===== src/rtl/cpu_mem_pkg.sv =====
// cpu_mem_pkg: shared memory-command and fetch/mem unit state types.
package cpu_mem_pkg;
  typedef enum logic [1:0] {MEM_NONE = 2'b00, MEM_READ = 2'b01, MEM_WRITE = 2'b10} mem_cmd_t;
  typedef enum logic [1:0] {IDLE, FETCH, DATA} fsu_state_t;
endpackage


===== src/rtl/pc_next_calc.sv =====
// pc_next_calc: sequential PC and branch-target computation, wrapping modulo 2^ADDR_W.
module pc_next_calc #(
  parameter int ADDR_W = 9,
  parameter int OFF_W = 8
) (
  input  logic [ADDR_W-1:0] pc,
  input  logic [OFF_W-1:0]  off,
  input  logic [ADDR_W-1:0] target,
  input  logic              abs,
  output logic [ADDR_W-1:0] pc_inc,
  output logic [ADDR_W-1:0] pc_br
);
  logic [ADDR_W-1:0] sext;
  assign sext = ADDR_W'($signed(off));
  assign pc_inc = pc + ADDR_W'(1);
  assign pc_br = abs ? target : pc + sext;
endmodule


===== src/rtl/fetch_mem_unit.sv =====
// fetch_mem_unit: instruction fetch / data access unit with variable-latency memory handshake.
// MEM_TIMEOUT_EN aborts accesses stalled for TIMEOUT_CYC cycles and raises sticky err.
module fetch_mem_unit
  import cpu_mem_pkg::*;
#(
  parameter int ADDR_W = 9,
  parameter int DATA_W = 16,
  parameter int OFF_W = 8,
  parameter logic [ADDR_W-1:0] RESET_PC = '0
`ifdef MEM_TIMEOUT_EN
  , parameter int TIMEOUT_CYC = 16
`endif
) (
  input  logic              clk,
  input  logic              reset,
  input  logic              fetch_req,
  input  logic              data_req,
  input  logic              data_wr,
  input  logic [ADDR_W-1:0] data_addr,
  input  logic [DATA_W-1:0] data_wdata,
  input  logic              branch_en,
  input  logic              branch_abs,
  input  logic [OFF_W-1:0]  branch_off,
  input  logic [ADDR_W-1:0] branch_target,
  input  logic              mem_ready,
  input  logic [DATA_W-1:0] read_data,
  output logic [ADDR_W-1:0] mem_addr,
  output logic [1:0]        mem_cmd,
  output logic [DATA_W-1:0] write_data,
  output logic [DATA_W-1:0] ir,
  output logic [DATA_W-1:0] data_rdata,
  output logic [ADDR_W-1:0] pc,
  output logic [ADDR_W-1:0] link,
  output logic              busy,
  output logic              fetch_done,
  output logic              data_done,
  output logic              err
);
  fsu_state_t state;
  logic [ADDR_W-1:0] daddr, pc_inc, pc_br;
  logic dwr, timeout;
  pc_next_calc #(.ADDR_W(ADDR_W), .OFF_W(OFF_W)) u_pc_next (
    .pc(pc), .off(branch_off), .target(branch_target), .abs(branch_abs),
    .pc_inc(pc_inc), .pc_br(pc_br)
  );
  assign busy = state != IDLE;
  assign mem_addr = state == DATA ? daddr : pc;
  assign mem_cmd = state == IDLE ? MEM_NONE : (state == DATA && dwr) ? MEM_WRITE : MEM_READ;
  always_ff @(posedge clk or posedge reset)
    if (reset) begin
      state <= IDLE;
      pc <= RESET_PC;
      ir <= '0;
      data_rdata <= '0;
      link <= '0;
      write_data <= '0;
      daddr <= '0;
      dwr <= 1'b0;
      fetch_done <= 1'b0;
      data_done <= 1'b0;
    end else begin
      fetch_done <= 1'b0;
      data_done <= 1'b0;
      case (state)
        IDLE:
          if (branch_en) begin
            link <= pc;
            pc <= pc_br;
          end else if (data_req) begin
            daddr <= data_addr;
            write_data <= data_wdata;
            dwr <= data_wr;
            state <= DATA;
          end else if (fetch_req) state <= FETCH;
        FETCH:
          if (mem_ready) begin
            ir <= read_data;
            pc <= pc_inc;
            fetch_done <= 1'b1;
            state <= IDLE;
          end else if (timeout) state <= IDLE;
        DATA:
          if (mem_ready) begin
            if (!dwr) data_rdata <= read_data;
            data_done <= 1'b1;
            state <= IDLE;
          end else if (timeout) state <= IDLE;
        default: state <= IDLE;
      endcase
    end
`ifdef MEM_TIMEOUT_EN
  localparam int CW = $clog2(TIMEOUT_CYC) + 1;
  logic [CW-1:0] cnt;
  // cnt is zero in IDLE, so it counts from zero on every entry to FETCH/DATA
  assign timeout = busy && !mem_ready && cnt == CW'(TIMEOUT_CYC - 1);
  always_ff @(posedge clk or posedge reset)
    if (reset) begin
      cnt <= '0;
      err <= 1'b0;
    end else begin
      cnt <= busy ? cnt + CW'(1) : '0;
      if (timeout) err <= 1'b1;
    end
`else
  assign timeout = 1'b0;
  assign err = 1'b0;
`endif
endmodule


===== config.mk =====
export PLATFORM = ihp-sg13g2
export DESIGN_NAME = fetch_mem_unit
export DESIGN_NICKNAME = d
export VERILOG_FILES = /design/src/rtl/cpu_mem_pkg.sv /design/src/rtl/pc_next_calc.sv /design/src/rtl/fetch_mem_unit.sv
export SDC_FILE = /design/constraint.sdc
export NUM_CORES = 1
export LEC_CHECK = 0
export ABC_AREA = 1
export ABC_CLOCK_PERIOD_IN_PS = 3100
export BUFFER_PORTS_ARGS = -buffer_cell sg13g2_buf_2
export CORE_MARGIN = 20
export CORE_UTILIZATION = 25
export DETAILED_ROUTE_END_ITERATION = 8
export GPL_TIMING_DRIVEN = 0
export PLACE_DENSITY = 0.51
export SETUP_SLACK_MARGIN = 0.15
export SLEW_MARGIN = 20
export SYNTH_ARGS = -nofsm -noshare
export SYNTH_HDL_FRONTEND = slang
export SYNTH_SLANG_ARGS = --single-unit

===== constraint.sdc =====
create_clock -name clk -period 3.1 [get_ports clk]
set_input_delay 0.775 -clock clk [delete_from_list [all_inputs] [get_ports clk]]
set_output_delay 0.775 -clock clk [all_outputs]
set_load 0.01 [all_outputs]

Word-level counts from Yosys, hierarchy flattened
Index checks and enable logic that the tools add are counted.
{ "totals": {"register_bits": 80, "out_inout_bits": 81, "word_cells": 47} }
{ "classes": {"n_addsub": 2, "n_eq_ne": 7, "mux": 15, "n_bitwise": 2, "n_reduce_logical": 11} }
{ "op_table": {"columns": ["op", "n"], "rows": [
  ["9-bit two-way mux", 4],
  ["9-bit case mux with 2 select lines", 1],
  ["2-bit two-way mux", 6],
  ["3-bit AND reduction", 4],
  ["9-bit by 1-bit adder with 9-bit output (second input constant)", 1],
  ["9-bit adder", 1],
  ["2-bit inequality test (second input constant)", 3],
  ["2-bit case mux with 2 select lines", 1],
  ["2-bit AND reduction", 2],
  ["2-bit nonzero test", 2],
  ["1-bit two-way mux", 3],
  ["3-bit inequality test (second input constant)", 1],
  ["2-bit by 1-bit equality test with 1-bit output (second input constant)", 1],
  ["2-bit equality test (second input constant)", 1],
  ["2-bit zero test", 1],
  ["2-bit by 1-bit inequality test with 1-bit output (second input constant)", 1],
  ["1-bit inverter", 2],
  ["2-bit OR reduction", 1],
  ["1-bit logical AND", 1]
]} }

Depth between registers and ports, before layout
Gate-level depths: netlist (run 1).
{ "depth": {"depth_word": 4, "depth_mapped": 18, "ltp_nobuf": 18} }

By module
Synthesis (run 1) repeated with hierarchy kept, for this count alone.
{ "hier_totals": {"hier_cells": 395, "hier_area_um2": 6858.4} }
{ "by_module_without_submodules": {"columns": ["mod", "instances", "cells_each", "area_each_um2", "seq_area_each_um2"], "rows": [
  ["fetch_mem_unit", 1, 316, 6051.0, 3919.1],
  ["pc_next_calc", 1, 79, 807.4, 0.0]
]} }

Worst setup path after synthesis (run 1)
OpenSTA, ideal clock, no wires.
{ "synth_timing": {"kind": "input to register", "start": "input branch_off[0]", "end": "register pc[8]", "arrival_time_ps": 1673, "required_ps": 2978, "path_slack_ps": 1305, "stages": 17, "n_path_buf": 0, "path_cell_list": "nand2_2 o21ai_1 nand2_1 nand2_2 nand2_2 nand2_2 nand2_2 nand2_2 nand2_2 nand2_2 nand2_2 nand3_1 nand2_1 nand2_1 nand3_1 nand2_1 a21oi_2"} }
{ "synth_between": {"elab_chain_cells": 4} }
{ "synth_lines": {"columns": ["item", "line", "text"], "rows": [
  ["start: declaration", "fetch_mem_unit.sv:23", "input logic [OFF_W-1:0] branch_off,"],
  ["9-bit adder", "pc_next_calc.sv:16", "assign pc_br = abs ? target : pc + sext;"],
  ["9-bit two-way mux", "pc_next_calc.sv:16", null],
  ["9-bit two-way mux", "fetch_mem_unit.sv:66", "if (branch_en) begin"],
  ["9-bit case mux with 2 select lines", "fetch_mem_unit.sv:64", "case (state)"],
  ["end signal: assignment", "fetch_mem_unit.sv:68", "pc <= pc_br;"],
  ["end signal: assignment", "fetch_mem_unit.sv:78", "pc <= pc_inc;"],
  ["end: declaration", "fetch_mem_unit.sv:32", "output logic [ADDR_W-1:0] pc,"]
]} }
No other way between the ends. The select of a mux whose other input is x is not followed.
A chain may end at the register's enable or synchronous reset.

Worst setup path in the final report (run 1)
{ "layout_timing": {"start": "register state[1]", "end": "output mem_addr[7]"} }
{ "layout_between": {"elab_chain_cells": 2} }
{ "layout_lines": {"columns": ["item", "line", "text"], "rows": [
  ["start: declaration", "fetch_mem_unit.sv:39", "fsu_state_t state;"],
  ["start signal: assignment", "fetch_mem_unit.sv:51", "state <= IDLE;"],
  ["start signal: assignment", "fetch_mem_unit.sv:73", "state <= DATA;"],
  ["start signal: assignment", "fetch_mem_unit.sv:74", "end else if (fetch_req) state <= FETCH;"],
  ["2-bit equality test", "fetch_mem_unit.sv:47", "assign mem_addr = state == DATA ? daddr : pc;"],
  ["9-bit two-way mux", "fetch_mem_unit.sv:47", null],
  ["end: declaration", "fetch_mem_unit.sv:27", "output logic [ADDR_W-1:0] mem_addr,"]
]} }
No other way between the ends.

==> impl_metrics.yaml, run 1 <==
timing:
  slew_viol_final: 0
  finalSetupViolCount: 0
  tightest_slew_ns: 0.309
  layout_min_cycle_time_ns: 2.24
  fin_crit_sh_pct: 72.1
  rsz0062_at_grt: "no"
  drv_fanout: 1
  hold_violations: 0
  slew_headroom_pct: 87.7
  skew_ns: 0.00194
  finalSetupTns_ns: 0
  clock.fmax_ghz: 0.447
route:
  via_per_inst: 5.52
  drtIter0Drc: 111
  drc: 0
  ant_nets: 0
  vias: 3178
  drt-pass1-iter-count: 5
  drt_wl_total_um: 18000
  wire_per_inst_um: 31.2
power_and_ir_drop:
  power.density_nw_per_um2: 535
  p_total_mw: 4.81
  seq_power_share_pct: 47.0
  p_switching_mw: 1.32
  swShare_pct: 27.5
  p_leak_nw: 1120
  pwr-share-comb_pct: 30.1
  internal-power_mw: 3.49
  clkPwrFrac_pct: 22.9
  ir_worst_vdd_mv: 4.76
worst_setup_path:
  cp_slowest_stage_delay_ns: 0.20
  endpoint: "mem_addr[7]"
  crit_path_frequent_cell: "buf_1"
  crit_path_max_fanout: 8
  required_ns: 2.32
  critPathSlowestCell: "dfrbpq_1"
  cp.arrival_ns: 1.46
  crit_buf_inv: 5
  cp_cell_sequence: "inv_1 > nor2_2 > buf_1 > buf_1 > buf_1 > nand2_1 > o21ai_1 > buf_2"
  r2r-start: "state[0]$_DFFE_PP0P_"
  endpoint_kind: "output port"
  r2r_setup_slack_ns: 1.47
  crit_cells: 8
  critPathTopFamily: "buffers and inverters"
  critPathKind: "reg2out"
  startpoint_type: "register"
  r2r_end: "pc[8]$_DFFE_PP0P_"
  startpoint: "state[1]$_DFFE_PP0P_"
  reg2reg_depth: 9
die:
  die-width_um: 204
  row_count: 42
  initial_core_util_pct: 25.9
  die_y_um: 204
  io_pins: 147
  die_area_um2: 41600
  taps: 0
  coreArea_um2: 26000
final_layout:
  drive_gt1_share_pct: 31.8
  multi_input_area_um2: 2430
  antenna_cells: 0
  nets: 644
  areaGrowthSynthToFinish_pct: 33.9
  fill_cells: 1694
  regArea_um2: 3920
  fin_cells: 576
  final_cell_area_um2: 9000
  utilization_pct: 34.6
logic_synthesis:
  syn_inst: 385
  ys_seq_area_share_pct: 58.3
  synth_area_um2: 6720
  syn_avg_cell_area_um2: 17.5
  synth_seq_cells: 80
  syn-num-nets: 451
  yosysUniqueCellTypes: 25
  yosys_warnings: 1
placement:
  placed_cells: 559
  portBuffers: 145
  hpwlAfterDp_um: 15100
  gp_congestion: 0.575
  post_dp_cell_area_um2: 8250
flow_run:
  maxCapViolCount: 0
clock_network:
  htree_levels: 4
  postCtsHoldBufs: 0
  cts_tree: "done"
  clk_path_buf_depth: 2
  clkLatencyLatePin_ns: 0.29
  path_clk_slew_ns: 0.03
  cts.sinks: 80
  cts_buffers: 17
  postCtsSetupRepairBufs: 0
  cts_resized: 0
  clockRootBuffer: "buf_8"
status:
  failed_checks: "max-fanout violations"
  status: "finished, violations left"
global_routing:
  grt_pass1_wl_um: 26500
  antenna_found_initial: 0
  grt_overflow: 0
  grt_max_degree: 17
  grt_pass1_vias: 3489
  track_usage_pct: 5.87
min_path:
  hp-class: "reg2reg"
sequential cells by signal, indices dropped and copies added (netlist names):
name and cells:
data_rdata 16, ir 16, write_data 16, daddr 9, link 9, pc 9, state 2, data_done 1
dwr 1, fetch_done 1
cell type report:
class,instances,area share (%)
clock buffer,17,8.33
timing repair buffer,174,17.0
inverter,45,2.74
buffer,15,1.29
sequential,80,43.6
multi-input combinational,244,27.0
tie,1,0.0807
cells in the mapped netlist:
| cell | instances | area share (%) |
|---|---|---|
| a22oi_1 | 3 | 0.48 |
| nand4_1 | 1 | 0.16 |
| buf_1 | 14 | 1.5 |
| nand2b_2 | 1 | 0.22 |
| tielo | 1 | 0.11 |
| nand3b_1 | 1 | 0.19 |
| nor3_1 | 5 | 0.67 |
| xnor2_1 | 8 | 1.7 |
| o21ai_1 | 39 | 5.3 |
| buf_4 | 1 | 0.22 |
| nor2_2 | 8 | 1.3 |
| nor2_1 | 38 | 4.1 |
| a21o_1 | 3 | 0.57 |
| inv_1 | 44 | 3.6 |
| a221oi_1 | 1 | 0.22 |
| inv_2 | 1 | 0.11 |
| mux2_1 | 25 | 6.7 |
| a21oi_1 | 42 | 5.7 |
| nand2_2 | 9 | 1.5 |
| a21oi_2 | 1 | 0.22 |
| dfrbpq_1 | 80 | 58 |
| nand3_1 | 5 | 0.67 |
| nand2b_1 | 1 | 0.13 |
| xor2_1 | 6 | 1.3 |
| nand2_1 | 47 | 5.1 |
per-layer routing:
metal | track usage [%] | routed length, um | up-vias
Metal4 | 0 | 175 | 0
Metal1 | - | - | 1711
Metal2 | 13.6 | 9150 | 1442
Metal5 | 0 | 0 | -
Metal3 | 10.2 | 8670 | 25
logic make-up (layout without fill, tap and decap cells):
family,Yosys count,in the layout,share of synthesized area (%)
compound gates,89,89,12.4
other cells,1,1,0.108
xor+xnor,14,14,3.02
simple gates,116,116,14.0
flops,80,80,58.3
mux,25,25,6.75
buf+inv,60,251,5.40
worst min path at each step:
stage                               startpoint                    endpoint  slack (ns)  depth (start not counted)
floorplan                      dwr$_DFFE_PP0P_             dwr$_DFFE_PP0P_        0.28                          2
global placement     data_rdata[8]$_DFFE_PP0P_   data_rdata[8]$_DFFE_PP0P_        0.28                          2
detailed placement  data_rdata[15]$_DFFE_PP0P_  data_rdata[15]$_DFFE_PP0P_        0.28                          2
CTS                  data_rdata[7]$_DFFE_PP0P_   data_rdata[7]$_DFFE_PP0P_        0.29                          2
global route        data_rdata[14]$_DFFE_PP0P_  data_rdata[14]$_DFFE_PP0P_        0.30                          2
finish              data_rdata[12]$_DFFE_PP0P_  data_rdata[12]$_DFFE_PP0P_        0.29                          2
stage by stage:
| step | setup slack, ns | hold slack [ns] |
|---|---|---|
| after global routing | 0.708 | 0.303 |
| after floorplan | 0.729 | 0.283 |
| after detailed placement | 1.08 | 0.283 |
| after CTS | 0.824 | 0.289 |
| final | 0.864 | 0.285 |
| after global placement | 0.0342 | 0.278 |
worst reg2reg max path: cells and delay by family, from the launching register on:
kind | cells | stage delay, ns
buffers and inverters | 4 | 0.47
flip-flops | 1 | 0.20
AND/OR/NAND/NOR | 3 | 0.66
AO/OA/AOI/OAI | 2 | 0.19
placed cells by master, fill, tap and decap left out, types with 8 or more instances in the layout:
cell / count
buf_2: 145
dfrbpq_1: 80
buf_1: 43
xnor2_1: 8
nand2_2: 9
nor2_2: 8
buf_16: 16
mux2_1: 25
a21oi_1: 42
nand2_1: 47
o21ai_1: 39
nor2_1: 38
inv_1: 44
power by group through the flow:
stage          Sequential (mW)  Clock [mW]  Combinational [mW]
2_1_floorplan             2.32           0               0.701
3_3_place_gp              2.27           0                1.43
3_5_place_dp              2.27           0                1.48
4_1_cts                   2.27        1.12                1.48
5_1_grt                   2.30        1.16                1.62
6_report                  2.26        1.10                1.45
(Power assumes the default switching activity.)
==> inputs of run 2 (changes only) <==
--- a/config.mk
+++ b/config.mk
@@ -5,14 +5,14 @@
 export SDC_FILE = /design/constraint.sdc
 export NUM_CORES = 1
 export LEC_CHECK = 0
-export ABC_AREA = 1
-export ABC_CLOCK_PERIOD_IN_PS = 3100
+export ABC_AREA = 0
+export ABC_CLOCK_PERIOD_IN_PS = 2200
 export BUFFER_PORTS_ARGS = -buffer_cell sg13g2_buf_2
 export CORE_MARGIN = 20
 export CORE_UTILIZATION = 25
 export DETAILED_ROUTE_END_ITERATION = 8
 export GPL_TIMING_DRIVEN = 0
-export PLACE_DENSITY = 0.51
+export PLACE_DENSITY = 0.5
 export SETUP_SLACK_MARGIN = 0.15
 export SLEW_MARGIN = 20
 export SYNTH_ARGS = -nofsm -noshare
==> constraint.sdc (replaced) <==
create_clock -name clk -period 2.2 [get_ports clk]
set_input_delay 0.55 -clock clk [delete_from_list [all_inputs] [get_ports clk]]
set_output_delay 0.55 -clock clk [all_outputs]
set_load 0.01 [all_outputs]
==> run 2 against run 1 <==
Net effect: the run still ends with max-fanout violations unresolved; core utilization is 0.40 points lower; final area is 3.3% higher; synthesized area is 4.3% higher; largest cell class unchanged; sequential share of layout area is 1.4 points lower; critical path depth stayed put; routed wire length is 1.5% higher; synthesized cell count is 11% lower; critical path type unchanged; critical endpoint is now mem_cmd[0].
==> impl_metrics.yaml, run 2 <==
logic_synthesis:
  syn_inst: 344
  yosysUniqueCellTypes: 30
  synth_top_area_share_pct: 55.9
  synth.most_common_cell: "dfrbpq_1"
  synthFlopType: "dfrbpq_1"
  ys_seq_area_share_pct: 55.9
  synthTopCellsByCount: "dfrbpq_1, mux2_1, o21ai_1"
  ys_top_cells_by_area: "dfrbpq_1, mux2_1, o21ai_1"
  syn_avg_cell_area_um2: 20.4
  yosys_warnings: 1
  synth_area_um2: 7010
  syn-num-nets: 410
  yosysTopAreaCell: "dfrbpq_1"
  synth_seq_cells: 80
die:
  taps: 0
  die_area_um2: 43100
  row_count: 43
  die_y_um: 207
  die-width_um: 207
  coreArea_um2: 27200
  initial_core_util_pct: 25.8
  io_pins: 147
final_layout:
  nets: 603
  fill_cells: 1751
  areaGrowthSynthToFinish_pct: 32.5
  drive_gt1_share_pct: 32.3
  largest_registers: "data_rdata: 16 flops, ir: 16 flops, write_data: 16 flops"
  final_cell_area_um2: 9290
  multi_input_area_um2: 2830
  final_common_cell: "buf_2"
  antenna_cells: 0
  layout_common_cells: "buf_2, dfrbpq_1, mux2_1"
  fin_cells: 535
  regArea_um2: 3920
  utilization_pct: 34.2
timing:
  layout_min_cycle_time_ns: 1.92
  tightest_slew_ns: 0.429
  clock.fmax_ghz: 0.520
  drv_fanout: 1
  rsz0062_at_grt: "no"
  finalSetupViolCount: 0
  skew_ns: 0.0134
  finalSetupTns_ns: 0
  slew_headroom_pct: 82.9
  hold_violations: 0
  fin_crit_sh_pct: 87.5
  slew_viol_final: 0
worst_setup_path:
  startpoint_type: "register"
  reg2reg_depth: 7
  startpoint: "state[1]$_DFFE_PP0P_"
  cp.arrival_ns: 1.37
  r2r-start: "state[1]$_DFFE_PP0P_"
  critPathKind: "reg2out"
  required_ns: 1.65
  crit_path_max_fanout: 8
  endpoint_kind: "output port"
route:
  via_per_inst: 5.88
  drt_wl_total_um: 18300
  drc: 0
  drtIter0Drc: 129
  wire_per_inst_um: 34.1
  drt-pass1-iter-count: 4
  ant_nets: 0
  vias: 3147
placement:
  portBuffers: 145
  gp_congestion: 0.524
  placed_cells: 518
  hpwlAfterDp_um: 14800
  post_dp_cell_area_um2: 8540
clock_network:
  htree_levels: 4
  cts.sinks: 80
  cts_buffers: 17
  clk_path_buf_depth: 2
  cts_tree: "done"
  postCtsSetupRepairBufs: 0
  path_clk_slew_ns: 0.03
  clockRootBuffer: "buf_8"
  clkLatencyLatePin_ns: 0.30
min_path:
  min_path_cells: 2
  hp-class: "reg2reg"
  min_from: "link[3]$_DFFE_PP0P_"
global_routing:
  track_usage_pct: 5.71
  antenna_found_initial: 0
  grt_pass1_vias: 3414
  grt_overflow: 0
  grt_max_degree: 17
  grt_pass1_wl_um: 26300
status:
  status: "finished, violations left"
  failed_checks: "max-fanout violations"
power_and_ir_drop:
  power.density_nw_per_um2: 657
  p_leak_nw: 1180
  ir_worst_vdd_mv: 7.30
flow_run:
  maxCapViolCount: 0
[run 2: per-stage QoR]
step                      hold slack (ns)  power, mW  setup WS [ns]
after floorplan                     0.288       3.78          0.637
after global placement              0.276       4.54          0.318
after detailed placement            0.282       4.58          0.268
after CTS                           0.288       6.18          0.176
after global routing                0.302       6.40          0.168
final                               0.286       6.11          0.275
[run 2: final timing paths]
kind,endpoint,slack [ns]
setup / recovery,mem_cmd[0],0.28
hold / removal,link[3]$_DFFE_PP0P_,0.29
setup reg to reg,data_rdata[8]$_DFFE_PP0P_,0.36
hold reg to reg,link[3]$_DFFE_PP0P_,0.29
max in group asynchronous,daddr[8]$_DFFE_PP0P_,0.88
min in group asynchronous,pc[7]$_DFFE_PP0P_,0.67
[run 2: area by class of cell]
type                       count  area share [%]
multi-input combinational    231            30.5
tie                            1          0.0781
buffer                        18            1.91
sequential                    80            42.2
timing repair buffer         174            16.4
clock buffer                  17            8.06
inverter                      14           0.840
[run 2: report_power, final]
group	internal (mW)	switching (mW)
clock	1.09	0.487
combinational	0.822	0.773
sequential	2.71	0.230
[run 2: kinds of logic after synthesis]
group                  count (synthesis)  synth area share, %
AND/OR/NAND/NOR                       91                 11.5
other                                  1                0.103
flip-flops                            80                 55.9
AO/OA/AOI/OAI                         55                 7.58
XOR/XNOR                              13                 2.69
buffers and inverters                 32                 3.62
multiplexers                          72                 18.6
[run 2: layer usage]
| layer | part of all wire (%) | wire [um] | global-route usage, % |
|---|---|---|---|
| Metal3 | 48 | 8700 | 9.74 |
| Metal5 | 0 | 0 | 0 |
| Metal2 | 51 | 9280 | 13.5 |
| Metal4 | 1.6 | 284 | 0 |
[run 2: what timing repair did]
| item | in CTS | in global routing |
|---|---|---|
| endpoints found under the setup margin | 0 | 6 |
| resized for setup | 0 | 1 |
| hold buffers | 0 | 0 |
[run 2: critical path, stage by stage (launching register included)]
cell and delay (ns):
dfrbpq_1 0.18, buf_2 0.09, buf_1 0.15, nor2b_1 0.13, buf_1 0.13, buf_2 0.16
and2_1 0.13, nor2_1 0.04, buf_2 0.10
==> inputs of run 3 (changes only) <==
--- a/config.mk
+++ b/config.mk
@@ -8,11 +8,11 @@
 export ABC_AREA = 0
 export ABC_CLOCK_PERIOD_IN_PS = 2200
 export BUFFER_PORTS_ARGS = -buffer_cell sg13g2_buf_2
-export CORE_MARGIN = 20
-export CORE_UTILIZATION = 25
+export CORE_MARGIN = 35
+export CORE_UTILIZATION = 28
 export DETAILED_ROUTE_END_ITERATION = 8
 export GPL_TIMING_DRIVEN = 0
-export PLACE_DENSITY = 0.5
+export PLACE_DENSITY = 0.54
 export SETUP_SLACK_MARGIN = 0.15
 export SLEW_MARGIN = 20
 export SYNTH_ARGS = -nofsm -noshare
==> run 3 against run 2 <==
Net effect: sequential share of layout area is 0.066 points lower; via count grew 1.1%; first-iteration DRC count shrank 6.2%; flip-flop and latch count is the same; critical path depth stayed put; sequential power barely moved; power up 0.60%; final cell count rose by 0.37%; die area grew 21%; the run still ends with max-fanout violations unresolved; combinational power increased by 3%; clock skew down 0.010 ns; clock-buffer cell count did not move.
==> impl_metrics.yaml, run 3 (same netlist as run 2, synthesis figures left out) <==
status:
  status: "finished, violations left"
  failed_checks: "max-fanout violations"
min_path:
  min_from: "link[4]$_DFFE_PP0P_"
  min_path_cells: 2
  hold_end: "link[4]$_DFFE_PP0P_"
  hp-class: "reg2reg"
worst_setup_path:
  critPathTopFamily: "buffers and inverters"
  startpoint_type: "register"
  crit_cells: 8
  cp.arrival_ns: 1.34
  r2r_end: "data_rdata[1]$_DFFE_PP0P_"
  r2r_setup_slack_ns: 0.35
  crit_buf_inv: 5
  cp_slowest_stage_delay_ns: 0.19
  cp_cell_sequence: "buf_2 > buf_1 > nor2b_1 > buf_1 > buf_2 > nand2_1 > o21ai_1 > buf_2"
  endpoint_kind: "output port"
  crit_path_max_fanout: 8
  reg2reg_depth: 7
  required_ns: 1.65
  critPathSlowestCell: "dfrbpq_1"
  crit_path_frequent_cell: "buf_2"
  r2r-start: "state[1]$_DFFE_PP0P_"
  critPathKind: "reg2out"
die:
  initial_core_util_pct: 28.7
  die-width_um: 228
  die_area_um2: 52100
  row_count: 41
  taps: 0
  die_y_um: 228
  coreArea_um2: 24500
  io_pins: 147
timing:
  skew_ns: 0.00318
  slew_viol_final: 0
  clock.fmax_ghz: 0.529
  rsz0062_at_grt: "no"
  finalSetupViolCount: 0
  drv_fanout: 1
  layout_min_cycle_time_ns: 1.89
  finalSetupTns_ns: 0
  fin_crit_sh_pct: 86.0
  slew_headroom_pct: 85.3
  tightest_slew_ns: 0.369
  hold_violations: 0
flow_run:
  maxCapViolCount: 0
route:
  drt_wl_total_um: 20400
  drtIter0Drc: 121
  ant_nets: 0
  via_per_inst: 5.93
  vias: 3183
  drc: 0
  drt-pass1-iter-count: 4
  wire_per_inst_um: 38.0
placement:
  hpwlAfterDp_um: 17000
  gp_congestion: 0.565
  portBuffers: 145
  placed_cells: 520
global_routing:
  antenna_found_initial: 0
  grt_max_degree: 17
  track_usage_pct: 5.08
  grt_pass1_wl_um: 28100
  grt_overflow: 0
  grt_pass1_vias: 3331
power_and_ir_drop:
  ir_worst_vdd_mv: 5.36
  p_leak_nw: 1020
  power.density_nw_per_um2: 660
clock_network:
  cts_tree: "done"
  postCtsHoldBufs: 0
  clk_path_buf_depth: 2
  clockRootBuffer: "buf_8"
  clkLatencyLatePin_ns: 0.29
  htree_levels: 4
  postCtsSetupRepairBufs: 0
  cts.sinks: 80
  cts_buffers: 17
  cts_resized: 0
  path_clk_slew_ns: 0.03
final_layout:
  largest_registers: "data_rdata: 16 flops, ir: 16 flops, write_data: 16 flops"
  nets: 605
  fin_cells: 537
  drive_gt1_share_pct: 32.2
  final_common_cell: "buf_2"
  antenna_cells: 0
  layout_common_cells: "buf_2, dfrbpq_1, mux2_1"
  areaGrowthSynthToFinish_pct: 32.7
run 3: cell types whose count changed in the layout (fill, tap and decap cells not counted):
cell | before | now
buf_1 | 39 | 41
run 3: area by class of cell:
| class | instances | area [um^2] |
|---|---|---|
| multi-input cells | 231 | 2830 |
| clock buffers | 17 | 749 |
| inverters | 14 | 78.0 |
| flip-flops and latches | 80 | 3920 |
| fillers | 1521 | 15200 |
| tie cells | 1 | 7.26 |
| repair buffers | 176 | 1540 |
| plain buffers | 18 | 178 |
run 3: worst max-delay path by stage:
stage                                     from                 to  slack, ns
final                     state[1]$_DFFE_PP0P_        mem_addr[1]       0.31
after global routing      state[1]$_DFFE_PP0P_        mem_addr[1]       0.21
after floorplan                  branch_off[1]  pc[8]$_DFFE_PP0P_       0.64
after detailed placement         branch_off[1]  pc[8]$_DFFE_PP0P_       0.30
after global placement           branch_off[1]  pc[8]$_DFFE_PP0P_       0.32
after CTS                 state[1]$_DFFE_PP0P_        mem_addr[1]       0.26
run 3: report_power, final:
part / switching, mW / internal (mW)
clock network: 0.479 / 1.09
registers: 0.221 / 2.71
logic: 0.825 / 0.824
total: 1.53 / 4.62
run 3: per-layer routing:
layer	global-route usage (%)	vias to the layer above	wire [um]
Metal1	-	1652	-
Metal5	0	-	0
Metal2	12.1	1483	10500
Metal4	0	0	256
Metal3	8.58	48	9620
run 3: per-stage QoR:
step | total power [mW] | area (um^2) | worst slack (ns) | util (%) | hold slack, ns
after floorplan | 3.78 | 7010 | 0.637 | - | 0.288
after global placement | 4.60 | 8330 | 0.320 | 34.0 | 0.278
after detailed placement | 4.65 | 8550 | 0.302 | 35.0 | 0.280
after CTS | 6.24 | 9300 | 0.255 | 38.0 | 0.288
after global routing | 6.45 | 9310 | 0.205 | 38.0 | 0.294
final | 6.14 | 9310 | 0.308 | 38.0 | 0.285
run 3: tightest hold or removal path, delay by kind of cell (launching register included):
kind / cells / cell delay [ns]
AND/OR/NAND/NOR: 1 / 0.04
flip-flops: 1 / 0.18
AO/OA/AOI/OAI: 1 / 0.04
